### config.mk
export PLATFORM = ihp-sg13g2
export DESIGN_NAME = game_countdown_timer
export DESIGN_NICKNAME = d
export VERILOG_FILES = /design/src/rtl/game_countdown_timer.sv
export SDC_FILE = /design/constraint.sdc
export NUM_CORES = 1
export LEC_CHECK = 0
export ABC_AREA = 1
export BUFFER_PORTS_ARGS = -buffer_cell sg13g2_buf_4
export CELL_PAD_IN_SITES_DETAIL_PLACEMENT = 0
export CELL_PAD_IN_SITES_GLOBAL_PLACEMENT = 1
export CORE_AREA = 22 22 130 133
export DETAILED_ROUTE_END_ITERATION = 6
export DIE_AREA = 0 0 152 155
export PLACE_DENSITY = 0.88
export SLEW_MARGIN = 20
export SYNTH_ARGS = -nofsm -noshare
export SYNTH_HDL_FRONTEND = slang
export SYNTH_SLANG_ARGS = --single-unit
### constraint.sdc
create_clock -name clk -period 3.5 [get_ports clk]
set_input_delay 0.7 -clock clk [delete_from_list [all_inputs] [get_ports clk]]
set_output_delay 0.7 -clock clk [all_outputs]
set_load 0.005 [all_outputs]
### src/rtl/game_countdown_timer.sv
// game_countdown_timer: countdown timer with a 1 Hz prescaler, pause, bonus add, warning flag and BCD digits.
// Ports: clk/rst_n      system clock, async active-low reset
//        start_i        pulse, load START_SEC and run (restarts from any state)
//        pause_i        level, hold countdown and prescaler
//        add_en_i       pulse, add add_sec_i (saturating at MAX_SEC)
//        seconds_o      remaining seconds; tens_o/ones_o its BCD digits
//        sec_tick_o     one-cycle pulse per counted second
//        running_o      in RUN; warning_o low-time flag; time_up_o in DONE
module game_countdown_timer #(
  parameter int TICK_DIV  = 50000000,
  parameter int WIDTH     = 8,
  parameter int START_SEC = 60,
  parameter int MAX_SEC   = 99,
  parameter int WARN_SEC  = 10
) (
  input  logic             clk,
  input  logic             rst_n,
  input  logic             start_i,
  input  logic             pause_i,
  input  logic             add_en_i,
  input  logic [WIDTH-1:0] add_sec_i,
  output logic [WIDTH-1:0] seconds_o,
  output logic [3:0]       tens_o,
  output logic [3:0]       ones_o,
  output logic             sec_tick_o,
  output logic             running_o,
  output logic             warning_o,
  output logic             time_up_o
);
  localparam int PW = $clog2(TICK_DIV);
  typedef enum logic [1:0] {IDLE, RUN, PAUSED, DONE} state_t;
  state_t state_q, state_d;
  logic [PW-1:0] presc_q, presc_d;
  logic [WIDTH-1:0] sec_q, sec_d;
  logic tick_q, up_q, up_d, tick;
  logic [WIDTH:0] sum, nxt;
  always_comb begin
    // start overrides everything, so a coinciding wrap is not a tick
    tick = !start_i && state_q == RUN && !pause_i && presc_q == PW'(TICK_DIV - 1);
    // one extra bit keeps the bonus add from wrapping before saturation
    sum = {1'b0, sec_q} - {{WIDTH{1'b0}}, tick} + (add_en_i ? {1'b0, add_sec_i} : '0);
    nxt = sum > (WIDTH+1)'(MAX_SEC) ? (WIDTH+1)'(MAX_SEC) : sum;
    state_d = state_q;
    presc_d = presc_q;
    sec_d   = sec_q;
    up_d    = up_q;
    if (start_i) begin
      sec_d   = WIDTH'(START_SEC);
      presc_d = '0;
      state_d = START_SEC == 0 ? DONE : RUN;
      up_d    = START_SEC == 0;
    end else if (state_q == RUN || state_q == PAUSED) begin
      sec_d = nxt[WIDTH-1:0];
      if (state_q == RUN && !pause_i) presc_d = tick ? '0 : presc_q + PW'(1);
      if (nxt == '0) begin
        state_d = DONE;
        presc_d = '0;
        up_d    = 1'b1;
      end else begin
        state_d = pause_i ? PAUSED : RUN;
      end
    end
  end
  always_ff @(posedge clk or negedge rst_n) begin
    if (!rst_n) begin
      state_q <= IDLE;
      presc_q <= '0;
      sec_q   <= WIDTH'(START_SEC);
      tick_q  <= 1'b0;
      up_q    <= 1'b0;
    end else begin
      state_q <= state_d;
      presc_q <= presc_d;
      sec_q   <= sec_d;
      tick_q  <= tick;
      up_q    <= up_d;
    end
  end
  assign seconds_o  = sec_q;
  assign tens_o     = 4'(sec_q / 10);
  assign ones_o     = 4'(sec_q % 10);
  assign sec_tick_o = tick_q;
  assign time_up_o  = up_q;
  assign running_o  = state_q == RUN;
  assign warning_o  = (state_q == RUN || state_q == PAUSED) && sec_q != '0 && sec_q <= WIDTH'(WARN_SEC);
endmodule

### ihp-sg13g2_excerpts/config.mk
# Some lines of ihp-sg13g2/config.mk
# The design's config.mk overrides what is set with ?=.
export DONT_USE_CELLS += \
sg13g2_lgcp_1 \
sg13g2_sighold \
sg13g2_slgcp_1 \
sg13g2_dfrbp_2
export MIN_ROUTING_LAYER    ?= Metal2
export MAX_ROUTING_LAYER    ?= Metal5
### ihp-sg13g2_excerpts/tech.lef
# Some lines of ihp-sg13g2/lef/sg13g2_tech.lef
LAYER Metal1
  TYPE ROUTING ;
  DIRECTION HORIZONTAL ;
  PITCH 0.42 ;
  WIDTH 0.16 ;
END Metal1
LAYER Metal2
  TYPE ROUTING ;
  DIRECTION VERTICAL ;
  PITCH 0.48 ;
  WIDTH 0.20 ;
END Metal2
LAYER Metal3
  TYPE ROUTING ;
  DIRECTION HORIZONTAL ;
  PITCH 0.42 ;
  WIDTH 0.20 ;
END Metal3
LAYER Metal4
  TYPE ROUTING ;
  DIRECTION VERTICAL ;
  PITCH 0.48 ;
  WIDTH 0.20 ;
END Metal4
LAYER Metal5
  TYPE ROUTING ;
  DIRECTION HORIZONTAL ;
  PITCH 0.42 ;
  WIDTH 0.20 ;
END Metal5
# Some lines of ihp-sg13g2/lef/sg13g2_stdcell.lef
SITE CoreSite
  CLASS CORE ;
  SIZE 0.48 BY 3.78 ;
END CoreSite
### ihp-sg13g2_excerpts/setRC.tcl
# Some lines of ihp-sg13g2/setRC.tcl
# Resistance in kohm and capacitance in pF, per um of wire. Final timing uses extracted values instead.
set_layer_rc -layer Metal2 -resistance 2.53519E-03 -capacitance 1.69121E-04
set_layer_rc -layer Metal3 -resistance 1.54329E-03 -capacitance 1.82832E-04
set_layer_rc -layer Metal4 -resistance 6.31424E-04 -capacitance 1.66454E-04
set_layer_rc -layer Metal5 -resistance 6.84051E-04 -capacitance 8.57431E-05
set_wire_rc -signal -resistance 2.07259E-03 -capacitance 1.73072E-04
set_wire_rc -clock -resistance 2.48603E-03 -capacitance 1.44812E-04
### ihp-sg13g2_excerpts/cells.lib
/* Excerpt of the cell library that the flow read, with its values unchanged. Cells: for some kinds
   of gate, the type with the most instances after synthesis of the first run. It also covers part
   of the worst setup path after layout of the first run. Some of that path's arcs have their delay
   table, in full. The other tables are samples, cut to their first index points. Other cells,
   attributes and tables are omitted. */
/* ihp-sg13g2/lib/sg13g2_stdcell_typ_1p20V_25C.lib */
library (sg13g2_stdcell_typ_1p20V_25C) {
  delay_model : table_lookup;
  capacitive_load_unit (1,pf);
  leakage_power_unit : "1pW";
  time_unit : "1ns";
  voltage_unit : "1V";
  nom_temperature : 25;
  nom_voltage : 1.2;
  operating_conditions (sg13g2_stdcell_typ_1p20V_25C) {
    process : 1;
    temperature : 25;
    voltage : 1.2;
  }
  lu_table_template (TIMING_DELAY_7x7ds1) {
    variable_1 : input_net_transition;
    variable_2 : total_output_net_capacitance;
  }
  power_lut_template (passive_POWER_7x1ds1) {
    variable_1 : input_transition_time;
  }
  cell (sg13g2_buf_1) {
    area : 7.2576;
    pin (X) {
      direction : "output";
      function : "A";
      timing () {
        related_pin : "A";
        timing_sense : positive_unate;
        timing_type : combinational;
        cell_fall (TIMING_DELAY_7x7ds1) {
          index_1 ("0.0186, 0.0966, 0.174, 0.3294, 0.6408, 1.263, 2.5074");
          index_2 ("0.001, 0.0234, 0.039, 0.0648, 0.108, 0.18, 0.3");
          values ( \
            "0.0526983, 0.107891, 0.142774, 0.200168, 0.296146, 0.455843, 0.722237", \
            "0.0854813, 0.142136, 0.177085, 0.234525, 0.330515, 0.491617, 0.756459", \
            "0.105421, 0.163464, 0.198522, 0.256115, 0.352066, 0.511884, 0.778005", \
            "0.132725, 0.194589, 0.229552, 0.287209, 0.383192, 0.54323, 0.809102", \
            "0.16867, 0.237272, 0.27227, 0.32979, 0.425438, 0.585066, 0.851331", \
            "0.212305, 0.292907, 0.329177, 0.387075, 0.482603, 0.641712, 0.908017", \
            "0.262584, 0.362418, 0.402889, 0.463657, 0.559591, 0.719389, 0.985341" \
          );
        }
      }
    }
    pin (A) {
      direction : "input";
      capacitance : 0.00226339;
      rise_capacitance : 0.00229273;
      fall_capacitance : 0.00223405;
    }
  }
  cell (sg13g2_dfrbpq_1) {
    area : 48.9888;
    cell_leakage_power : 510.516;
    pin (Q) {
      direction : "output";
      function : "IQ";
    }
    pin (CLK) {
      direction : "input";
      capacitance : 0.00276968;
      rise_capacitance : 0.00296935;
      fall_capacitance : 0.00253673;
      internal_power () {
        rise_power (passive_POWER_7x1ds1) {
          index_1 ("0.0186, 0.0966");
          values ( \
            "0.0110468, 0.0106605" \
          );
        }
      }
    }
    pin (D) {
      direction : "input";
      capacitance : 0.00141962;
      rise_capacitance : 0.00140953;
      fall_capacitance : 0.00142972;
    }
    pin (RESET_B) {
      direction : "input";
      capacitance : 0.00508666;
      rise_capacitance : 0.00509659;
      fall_capacitance : 0.00507838;
    }
    ff (IQ,IQN) {
      clear : "RESET_B'";
      clocked_on : "CLK";
      next_state : "D";
    }
  }
  cell (sg13g2_inv_1) {
    area : 5.4432;
    cell_leakage_power : 63.0032;
    pin (Y) {
      direction : "output";
      function : "!(A)";
    }
    pin (A) {
      direction : "input";
      capacitance : 0.00286745;
      rise_capacitance : 0.0029192;
      fall_capacitance : 0.00281571;
    }
  }
  cell (sg13g2_nand2_1) {
    area : 7.2576;
    cell_leakage_power : 81.2456;
    pin (Y) {
      direction : "output";
      function : "!(A*B)";
    }
    pin (A) {
      direction : "input";
      capacitance : 0.00288593;
      rise_capacitance : 0.00292764;
      fall_capacitance : 0.00284422;
    }
    pin (B) {
      direction : "input";
      capacitance : 0.00297812;
      rise_capacitance : 0.00309603;
      fall_capacitance : 0.0028602;
    }
  }
  cell (sg13g2_nand2_2) {
    area : 10.8864;
    pin (Y) {
      direction : "output";
      function : "!(A*B)";
      timing () {
        related_pin : "A";
        timing_sense : negative_unate;
        timing_type : combinational;
        cell_rise (TIMING_DELAY_7x7ds1) {
          index_1 ("0.0186, 0.0966, 0.174, 0.3294, 0.6408, 1.263, 2.5074");
          index_2 ("0.001, 0.0468, 0.078, 0.1296, 0.216, 0.36, 0.6");
          values ( \
            "0.0204448, 0.0866931, 0.130066, 0.201709, 0.321519, 0.521535, 0.854174", \
            "0.0389719, 0.129352, 0.17423, 0.246253, 0.366263, 0.566894, 0.898911", \
            "0.0479238, 0.162963, 0.213153, 0.287989, 0.408361, 0.608127, 0.94122", \
            "0.0586559, 0.215349, 0.278572, 0.365618, 0.493871, 0.696396, 1.0294", \
            "0.0700427, 0.290943, 0.376267, 0.490198, 0.644725, 0.866484, 1.20814", \
            "0.0791267, 0.387389, 0.510154, 0.665455, 0.870482, 1.14542, 1.53377", \
            "0.0791996, 0.503868, 0.678895, 0.90381, 1.19155, 1.56492, 2.05927" \
          );
        }
      }
    }
    pin (A) {
      direction : "input";
      capacitance : 0.00559162;
      rise_capacitance : 0.00568422;
      fall_capacitance : 0.00549903;
    }
    pin (B) {
      direction : "input";
      capacitance : 0.00571313;
      rise_capacitance : 0.00595231;
      fall_capacitance : 0.00547395;
    }
  }
  cell (sg13g2_nor2_2) {
    area : 10.8864;
    pin (Y) {
      direction : "output";
      function : "!(A+B)";
      timing () {
        related_pin : "B";
        timing_sense : negative_unate;
        timing_type : combinational;
        cell_rise (TIMING_DELAY_7x7ds1) {
          index_1 ("0.0186, 0.0966, 0.174, 0.3294, 0.6408, 1.263, 2.5074");
          index_2 ("0.001, 0.0234, 0.039, 0.0648, 0.108, 0.18, 0.3");
          values ( \
            "0.0310609, 0.0993172, 0.144975, 0.219761, 0.344584, 0.552478, 0.899323", \
            "0.0515849, 0.133242, 0.179925, 0.255235, 0.380412, 0.588677, 0.935714", \
            "0.062146, 0.161613, 0.212425, 0.289809, 0.415365, 0.623506, 0.970105", \
            "0.0767924, 0.204997, 0.266687, 0.354271, 0.486423, 0.696637, 1.04305", \
            "0.0960221, 0.26652, 0.346924, 0.456857, 0.612191, 0.839146, 1.19266", \
            "0.121341, 0.34647, 0.454533, 0.599503, 0.797765, 1.07213, 1.46405", \
            "0.153764, 0.45101, 0.594452, 0.790402, 1.05603, 1.41106, 1.90204" \
          );
        }
      }
    }
    pin (A) {
      direction : "input";
      capacitance : 0.00580332;
      rise_capacitance : 0.0057576;
      fall_capacitance : 0.00584904;
    }
    pin (B) {
      direction : "input";
      capacitance : 0.00560432;
      rise_capacitance : 0.00575112;
      fall_capacitance : 0.00545751;
    }
  }
}
---- The excerpt's cells in the synthesized netlist of the first run ----
instances and area
  cell type         number  area (sq um)
  nand2_1           104     754.8
  inv_1             39      212.3
  dfrbpq_1          37      1812.6
  nand2_2           16      174.2
  nor2_2            4       43.5
  buf_1             4       29.0
  other types (26)  204     2111.9
  total             408     5138.3

---- Worst setup path after layout of the first run, arc by arc ----
Extracted parasitics: loads include the wires, and delays are computed at the effective capacitance, not at the whole load.
start of the path
  path type ............................... in2reg
  arrival at the input port ............... 0.7000 ns
arc by arc
  cell type         pins  transitions  wire delay to the input (ns)  slew at the input (ns)  output load (pF)  cell delay (ns)
  buf_4             A->X  fall->fall   0.0001                        0.0001                  0.0095            0.0595
  nor3_1            B->Y  fall->rise   0.0001                        0.0217                  0.0147            0.1936
  nand3_1           B->Y  rise->fall   0.0004                        0.2151                  0.0036            0.1220
  nor2_1            A->Y  fall->rise   0.0000                        0.0777                  0.0102            0.1157
  nand3_1           B->Y  rise->fall   0.0001                        0.1023                  0.0172            0.1854
  xnor2_1           B->Y  fall->fall   0.0001                        0.1780                  0.0097            0.1625
  nand2_1           B->Y  fall->rise   0.0000                        0.0820                  0.0062            0.0656
  nand2_2           A->Y  rise->fall   0.0000                        0.0489                  0.0122            0.0625
  nand2_2           A->Y  fall->rise   0.0001                        0.0513                  0.0066            0.0375
  nand2_2           A->Y  rise->fall   0.0001                        0.0418                  0.0115            0.0584
  nand2_2           A->Y  fall->rise   0.0001                        0.0482                  0.0069            0.0372
  nand2_2           A->Y  rise->fall   0.0001                        0.0414                  0.0131            0.0620
  [... 4 more ...]  -     -            -                             -                       -                 -
  nand2_2           A->Y  fall->rise   0.0001                        0.0517                  0.0082            0.0402
  nand2_1           A->Y  rise->fall   0.0001                        0.0320                  0.0035            0.0449
  nand2_1           A->Y  fall->rise   0.0000                        0.0431                  0.0040            0.0387
  nand2_1           A->Y  rise->fall   0.0000                        0.0332                  0.0067            0.0593
  nor2_2            B->Y  fall->rise   0.0001                        0.0517                  0.0152            0.0866
  nand3_1           A->Y  rise->fall   0.0001                        0.0820                  0.0144            0.1519
  nand2_2           A->Y  fall->rise   0.0001                        0.1434                  0.0374            0.1274
  nand2_2           A->Y  rise->fall   0.0007                        0.1099                  0.0341            0.1411
  buf_1             A->X  fall->fall   0.0003                        0.1322                  0.0190            0.1404
  buf_1             A->X  fall->fall   0.0002                        0.0686                  0.0337            0.1527
  nand3_1           A->Y  fall->rise   0.0002                        0.1100                  0.0044            0.0644
  nand2_1           B->Y  rise->fall   0.0000                        0.0552                  0.0040            0.0598
at the end point
  arrival time ............................ 3.1788 ns
  data required time ...................... 3.6063 ns
  setup slack ............................. 0.4275 ns

==> out/metrics.yaml, run 1 <==
status:
  status: "complete, no violations"
global_route:
  grt_pass1_vias: 2607
  grt-ovfl-total: 0
  grt_antenna_before_repair: 0
  track_usage_pct: 5.59
  grt_max_degree: 9
  grt_pass1_wl_um: 15400
timing:
  drv_fanout: 0
  hold_viol_final: 0
  fin_crit_sh_pct: 87.8
  period_minus_slack_ns: 3.07
  fmax_ghz: 0.325
  rsz0062_at_grt: "false"
  max_slew_margin_pct: 90.2
  fin_hold_ws_ns: 0.298
  drv_slew: 0
  fin_worst_skew_ns: 0.00690
  setup_slack_ns: 0.428
  tightest_slew_ns: 0.246
  tns_ns: 0
  setup_viol: 0
layout:
  areaGrowthSynthToFinish_pct: 10.3
  finalNetCount: 469
  diodes: 0
  drive_above_1_share_pct: 14.0
  finish.instance_area_sq_um: 5670
  num-fill-cells: 754
yosys:
  synthTopCellsByArea: "dfrbpq_1, nand2_1, nand3_1"
  avgSynthCellArea_sq_um: 12.6
  ys_ff_latch: 37
  synth_cells: 408
  synth_nets: 421
  yosysMostFrequentCell: "nand2_1"
  synth_area_sq_um: 5140
  synth_commonest_cells: "nand2_1, nand3_1, inv_1"
  synth.distinct_cells: 32
  synth_ff_type: "dfrbpq_1"
  yosys_warnings: 1
  synth_top_area_share_pct: 35.3
  yosys.area.top_type: "dfrbpq_1"
  ys_seq_area_share_pct: 35.3
pwr:
  switching_share_pct: 34.4
  leakage_nw: 398
  ir_worst_vdd_mv: 3.59
  intPower_mw: 1.15
  powerDensity_nw_per_um2: 309
  clkPwrFrac_pct: 11.0
  p_sw_uw: 603
  total_power_mw: 1.75
  pwr-share-comb_pct: 49.5
  seqPwrFrac_pct: 39.4
clocking:
  clk_path_buf_depth: 2
  post-cts-setup-buffers: 0
  clock-root-buffer: "buf_4"
  clk_pin_slew_ns: 0.04
  htreeDepth: 3
  cts_hold_buf: 0
  cts_buffers: 9
  clk_latency_ns: 0.22
  post_cts_resized: 0
  cts_tree: "done"
  clock-sinks: 37
floorplanning:
  rows: 29
  nWellTaps: 0
  start_util_pct: 43.6
  die_w_um: 152
  die_h_um: 155
  core_area_sq_um: 11800
  io-pin-count: 33
  die_area_sq_um: 23600
critical_path:
  arrival_ns: 3.18
  path_max_fanout: 8
  setup.worst_path.end_class: "flip-flop"
  startpoint_type: "primary input"
  required_ns: 3.61
  crit_type: "in2reg"
detailed_routing:
  via_per_inst: 5.84
  wl_per_cell_um: 20.7
  firstDrtPassIters: 4
  metal4_length_um: 311
  vias: 2669
  wl_um: 9470
  wirelength_metal2_um: 5010
  dr_wl_metal3_um: 4150
  drt_iter0_markers: 94
  ant_nets: 0
  drc: 0
place:
  globalplace.congestion: 0.535
  place_hpwl_um: 7620
  port_buffers: 31
  dp_slack_ns: 0.188
  place_area_sq_um: 5520
flow_run:
  maxCapViolations: 0
hold_path:
  hold_path.class: "reg2reg"
state kept, by name (all words and copies together), names as in the netlist:
| signal | count |
|---|---|
| sec_tick_o | 1 |
| state_q | 2 |
| presc_q | 26 |
| time_up_o | 1 |
| seconds_o | 7 |
metal layers:
layer   global-route usage, %  vias up  part of all wire (%)
Metal1                      -     1443                     -
Metal2                   14.7     1174                    53
Metal3                   8.44       52                    44
Metal4                  0.119        0                   3.3
Metal5                      0        -                     0
cells in the final DEF, fill, tap and decap left out, types with 2 or more instances in the layout:
| cell | count |
|---|---|
| nand2_1 | 104 |
| nand3_1 | 47 |
| inv_1 | 42 |
| buf_4 | 40 |
| dfrbpq_1 | 37 |
| nor2_1 | 36 |
| o21ai_1 | 20 |
| buf_1 | 17 |
| a21oi_1 | 16 |
| nand2_2 | 16 |
| xnor2_1 | 15 |
| xor2_1 | 11 |
| a21o_1 | 10 |
| nor2b_1 | 7 |
| nand2b_1 | 7 |
| nor3_1 | 7 |
| nor4_1 | 4 |
| nor2_2 | 4 |
| nand4_1 | 4 |
| nor3_2 | 2 |
| a22oi_1 | 2 |
cell type report:
cell class | count | area, sq um | area share, %
Inverter | 39 | 212 | 3.75
Timing Repair Buffer | 49 | 582 | 10.3
Tie cell | 1 | 7.26 | 0.128
Clock inverter | 3 | 16.3 | 0.288
Clock buffer | 9 | 131 | 2.30
Sequential cell | 37 | 1810 | 32.0
Multi-Input combinational cell | 319 | 2910 | 51.3
through the flow:
stage,instances,utilization (%)
finish,457,48.1
global route,457,48.1
CTS,457,48.1
detailed placement,445,46.8
global placement,445,46.8
floorplan,408,-
path summary, 6_finish.rpt:
path,from,endpoint,slack [ns],depth (start not counted)
worst max-delay path,pause_i,presc_q[10],0.43,28
worst min-delay path,presc_q[23],presc_q[23],0.30,2
worst max register to register,presc_q[0],presc_q[10],0.56,28
worst min register to register,presc_q[23],presc_q[23],0.30,2
max in group asynchronous,rst_n,state_q[0],2.05,4
min in group asynchronous,rst_n,presc_q[15],0.66,1
kinds of logic after synthesis:
kind of cell / count (synthesis) / synth area share (%)
AO/OA/AOI/OAI: 49 / 9.53
XOR/XNOR: 26 / 7.34
buffers and inverters: 51 / 8.02
flip-flops: 37 / 35.3
other: 1 / 0.141
AND/OR/NAND/NOR: 244 / 39.7
critical path, stage by stage:
cell	delay (ns)
buf_4	0.06
nor3_1	0.19
nand3_1	0.12
nor2_1	0.12
nand3_1	0.19
xnor2_1	0.16
nand2_1	0.07
nand2_2	0.06
nand2_2	0.04
nand2_2	0.06
nand2_2	0.04
nand2_2	0.06
nand2_2	0.04
nand2_2	0.06
nand2_2	0.04
nand2_2	0.06
nand2_2	0.04
nand2_1	0.04
nand2_1	0.04
nand2_1	0.06
nor2_2	0.09
nand3_1	0.15
nand2_2	0.13
nand2_2	0.14
buf_1	0.14
buf_1	0.15
nand3_1	0.06
nand2_1	0.06
power groups by stage:
stage	registers, mW	clock network (mW)	logic [mW]
after floorplan	0.689	0	0.574
after global placement	0.697	0	0.864
after detailed placement	0.700	0	0.874
after CTS	0.692	0.204	0.882
after global routing	0.697	0.218	0.960
final	0.692	0.194	0.869
No activity file was read; power rests on OpenSTA's default activity.
==> inputs of run 2 (changes only) <==
clock period = 3.4 ns   (was 3.5 ns; I/O delays follow)
==> run 2 against run 1 <==
  * Total power rose by 3.2%
  * Cell area fell by 0.16%
  * Wire length rose by 1.7%
  * Critical path depth fell by 1
  * Via count fell by 1.7%
  * Worst setup slack improved by 0.011 ns
  * Sequential share of layout area rose by 0.051 points
  * Count of clock-buffer cells in the layout did not move
  * Hold slack got worse by 0.0047 ns
  * First-iteration DRC count rose by 57%
  * Register-to-register slack got worse by 0.11 ns
  * Core utilization fell by 0.077 points
  * Largest cell class unchanged
  * Highest routed layer unchanged
==> out/metrics.yaml, run 2 (synthesized netlist as in run 1, its figures left out) <==
timing:
  max_slew_margin_pct: 90.0
  fin_crit_sh_pct: 87.1
  setup_viol: 0
  fmax_ghz: 0.338
  tightest_slew_ns: 0.250
  fin_worst_skew_ns: 0.00585
  hold_viol_final: 0
  drv_slew: 0
  tns_ns: 0
  rsz0062_at_grt: "false"
  period_minus_slack_ns: 2.96
  drv_fanout: 0
clocking:
  clock-root-buffer: "buf_4"
  clk_pin_slew_ns: 0.04
  clk_path_buf_depth: 2
  post-cts-setup-buffers: 0
  cts_tree: "done"
  clock-sinks: 37
  post_cts_resized: 0
  clk_latency_ns: 0.23
  htreeDepth: 3
  cts_hold_buf: 0
  cts_buffers: 9
critical_path:
  arrival_ns: 3.07
  path_max_fanout: 8
  required_ns: 3.51
  crit_type: "in2reg"
  setup.worst_path.end_class: "flip-flop"
  startpoint_type: "primary input"
layout:
  largest_reg_flops: 26
  diodes: 0
  fin_util_pct: 48.0
  drive_above_1_share_pct: 13.8
  layout_commonest_cell: "nand2_1"
  finalNetCount: 468
  regMostFlops: "presc_q"
  layout_common_cells: "nand2_1, nand3_1, inv_1"
  num-fill-cells: 762
  areaGrowthSynthToFinish_pct: 10.1
floorplanning:
  die_area_sq_um: 23600
  rows: 29
  start_util_pct: 43.6
  die_h_um: 155
  die_w_um: 152
  nWellTaps: 0
  io-pin-count: 33
  core_area_sq_um: 11800
place:
  port_buffers: 31
  place_hpwl_um: 7650
  globalplace.congestion: 0.539
detailed_routing:
  drc: 0
  vias: 2623
  wl_per_cell_um: 21.1
  wl_um: 9640
  via_per_inst: 5.75
  ant_nets: 0
  firstDrtPassIters: 4
  drt_iter0_markers: 148
global_route:
  grt-ovfl-total: 0
  grt_pass1_vias: 2674
  grt_max_degree: 9
  grt_pass1_wl_um: 15700
  track_usage_pct: 5.76
  grt_antenna_before_repair: 0
pwr:
  leakage_nw: 398
  powerDensity_nw_per_um2: 320
  total_power_mw: 1.81
  ir_worst_vdd_mv: 4.45
flow_run:
  maxCapViolations: 0
status:
  status: "complete, no violations"
hold_path:
  hold_path.class: "reg2reg"
==> run 2: cell types whose count changed in the layout (fill, tap and decap cells not counted), sizes merged <==
cell | before | now
buf | 58 | 57
==> run 2: report_power, final <==
part	switching (mW)	internal (mW)
combinational	0.479	0.414
clock	0.104	0.0996
sequential	0.0427	0.670
==> run 2: per-stage QoR <==
step	hold slack, ns	std cells	setup WS (ns)	area (sq um)
floorplan	0.269	408	0.719	5140
global placement	0.281	444	0.306	5510
detailed placement	0.286	444	0.203	5510
CTS	0.298	456	0.435	5660
global route	0.311	456	0.0482	5660
finish	0.293	456	0.439	5660
==> run 2: worst paths after layout <==
kind	start	to	slack, ns	depth (start not counted)
setup / recovery	pause_i	presc_q[6]	0.44	27
min in group asynchronous	rst_n	presc_q[10]	0.65	1
hold reg to reg	presc_q[25]	presc_q[25]	0.29	2
hold / removal	presc_q[25]	presc_q[25]	0.29	2
max in group asynchronous	rst_n	presc_q[25]	2.20	3
setup reg to reg	presc_q[0]	presc_q[6]	0.45	27
==> run 2: per-layer routing <==
layer / share of wire, % / GRT usage, % / routed length [um]
Metal2: 54 / 14.8 / 5210
Metal3: 44 / 9.02 / 4240
Metal4: 1.9 / 0 / 184
Metal5: 0 / 0 / 0
==> run 2: final cells by class <==
| class | count | area, sq um | share of cell area [%] |
|---|---|---|---|
| Multi-Input combinational cell | 319 | 2910 | 51.4 |
| Sequential cell | 37 | 1810 | 32.0 |
| Timing Repair Buffer | 48 | 573 | 10.1 |
| Inverter | 39 | 212 | 3.75 |
| Clock buffer | 9 | 131 | 2.31 |
| Clock inverter | 3 | 16.3 | 0.289 |
| Tie cell | 1 | 7.26 | 0.128 |
==> run 2: worst max-delay path, stage by stage <==
cell and delay, ns:
buf_4 0.06, nor3_1 0.17, nand3_1 0.12, nor2_1 0.12, nand3_1 0.20, a21oi_1 0.19, nand2_1 0.10, nand2_2 0.06
nand2_2 0.05, nand2_2 0.05, nand2_2 0.05, nand2_2 0.04, nand2_2 0.05, nand2_2 0.04, nand2_2 0.05, nand3_1 0.06
nand2_1 0.06, nand2_1 0.04, nand2_1 0.06, nor2_2 0.10, nand3_1 0.16, nand2_2 0.09, nand2_2 0.12, nand2_2 0.10
buf_1 0.15, nand2_1 0.07, nand2_1 0.04
==> inputs of run 3 (changes only) <==
CELL_PAD_IN_SITES_DETAIL_PLACEMENT = 1   (was 0)
CELL_PAD_IN_SITES_GLOBAL_PLACEMENT = 2   (was 1)
CORE_AREA = 22 22 141 144   (was 22 22 130 133)
CTS_BUF_LIST = sg13g2_buf_8 sg13g2_buf_16   (was not set)
DIE_AREA = 0 0 163 166   (was 0 0 152 155)
PLACE_DENSITY = 0.89   (was 0.88)
==> run 3 against run 2 <==
  * Hold slack improved by 0.0035 ns
  * Global-route usage shrank 0.060 points
  * Clock power increased by 59%
  * Core utilization is 7.6 points lower
  * Final cell count increased by 0.88%
  * Die area rose by 15%
  * Critical path type unchanged
==> out/metrics.yaml, run 3 (synthesized netlist as in run 1, its figures left out) <==
status:
  status: "complete, no violations"
detailed_routing:
  wl_um: 11000
  drc: 0
  via_per_inst: 5.83
  vias: 2684
  drt_iter0_markers: 68
  wl_per_cell_um: 24.0
  firstDrtPassIters: 4
  ant_nets: 0
critical_path:
  reg2reg_depth: 28
  crit_top_cell: "nand2_2"
  crit_path_max_incr_delay_ns: 0.19
  cp_slowest_cell: "nor3_1"
  arrival_ns: 3.14
  reg2reg_to: "presc_q[5]"
  startpoint_type: "primary input"
  required_ns: 3.45
  setup.worst_path.end_class: "flip-flop"
  path_max_fanout: 8
  critical_path_buf_inv_count: 3
  reg2reg_slack_ns: 0.43
  r2r_start: "presc_q[0]"
  cp_top_family: "simple AND/OR/NAND/NOR gates"
  crit_type: "in2reg"
hold_path:
  hp-start: "presc_q[2]"
  hold_path.class: "reg2reg"
  min_to: "presc_q[2]"
  min_path_cells: 2
pwr:
  seqPwrFrac_pct: 36.5
  ir_worst_vdd_mv: 6.08
  pwr-share-comb_pct: 47.0
  p_sw_uw: 672
  intPower_mw: 1.29
  clkPwrFrac_pct: 16.5
  leakage_nw: 510
  powerDensity_nw_per_um2: 338
  switching_share_pct: 34.2
place:
  place_hpwl_um: 8910
  globalplace.congestion: 0.495
  dp_slack_ns: 0.0809
  port_buffers: 31
global_route:
  grt_antenna_before_repair: 0
  grt-ovfl-total: 0
  track_usage_pct: 5.70
  grt_max_degree: 9
  grt_pass1_wl_um: 17700
  grt_pass1_vias: 2795
floorplanning:
  core_area_sq_um: 14300
  die_h_um: 166
  rows: 32
  start_util_pct: 35.8
  die_w_um: 163
  io-pin-count: 33
  die_area_sq_um: 27100
  nWellTaps: 0
layout:
  layout_commonest_cell: "nand2_1"
  largest_reg_flops: 26
  regMostFlops: "presc_q"
  areaGrowthSynthToFinish_pct: 12.7
  drive_above_1_share_pct: 14.3
  layout_common_cells: "nand2_1, nand3_1, inv_1"
  finalNetCount: 472
  diodes: 0
clocking:
  clk_latency_ns: 0.17
  clk_path_buf_depth: 2
  clock-root-buffer: "buf_8"
  cts_buffers: 9
  htreeDepth: 3
  cts_tree: "done"
  clock-sinks: 37
  cts_hold_buf: 0
  clk_pin_slew_ns: 0.03
timing:
  setup_slack_ns: 0.310
  hold_viol_final: 0
  tightest_slew_ns: 0.255
  drv_fanout: 0
  fmax_ghz: 0.324
  fin_worst_skew_ns: 0.00316
  fin_crit_sh_pct: 90.9
  tns_ns: 0
  period_minus_slack_ns: 3.09
  max_slew_margin_pct: 89.8
  drv_slew: 0
  rsz0062_at_grt: "false"
  setup_viol: 0
flow_run:
  maxCapViolations: 0
==> run 3: changes by cell type in the layout (fill, tap and decap cells not counted) <==
cell | previous run | this run
buf_4 | 40 | 31
buf_8 | 0 | 10
buf_1 | 17 | 19
buf_2 | 0 | 1
a21oi_2 | 0 | 1
a21oi_1 | 16 | 15
==> run 3: layer usage <==
metal / track usage (%) / wire length [um] / vias up
Metal5: 0 / 0 / -
Metal4: 0 / 237 / 0
Metal3: 8.34 / 4570 / 21
Metal2: 15.2 / 6210 / 1215
Metal1: - / - / 1448
==> run 3: worst max path at each step <==
stage	startpoint	to	slack, ns	cells past startpoint
finish	pause_i	presc_q[5]	0.31	28
global route	pause_i	presc_q[2]	0.03	28
CTS	pause_i	presc_q[5]	0.24	27
detailed placement	pause_i	presc_q[2]	0.08	27
global placement	pause_i	presc_q[5]	0.24	28
floorplan	pause_i	presc_q[11]	0.72	27
==> run 3: cell type report <==
cell class,instances,area [sq um]
inverter,39,212
fill,1102,8550
multi-input combinational,319,2910
clock buffer,9,212
timing repair buffer,52,621
tie,1,7.26
clock inverter,3,16.3
sequential,37,1810
==> run 3: power by group through the flow <==
stage / Sequential (mW) / Clock [mW] / Combinational [mW]
detailed placement: 0.721 / 0 / 0.929
finish: 0.715 / 0.324 / 0.922
floorplan: 0.709 / 0 / 0.590
global route: 0.723 / 0.348 / 1.03
CTS: 0.717 / 0.330 / 0.937
global placement: 0.719 / 0 / 0.905
==> run 3: metrics by stage <==
step | total power [mW] | hold slack (ns) | util (%) | cells | instance area, sq um
floorplan | 1.30 | 0.269 | - | 408 | 5140
global placement | 1.62 | 0.280 | 38.7 | 447 | 5550
detailed placement | 1.65 | 0.288 | 38.7 | 447 | 5550
CTS | 1.98 | 0.296 | 40.3 | 459 | 5780
global route | 2.10 | 0.318 | 40.4 | 460 | 5790
finish | 1.96 | 0.296 | 40.4 | 460 | 5790
==> run 3: tightest hold or removal path: stages, from the launching register on <==
cell	delay (ns)
dfrbpq_1	0.17
nand3_1	0.04
nand2_1	0.05
==> run 3: repair_timing <==
item | in CTS | in global routing
setup endpoints to repair | 0 | 8
setup buffers | 0 | 1
gates resized for setup | 0 | 1
endpoints found under the hold margin | 0 | 0
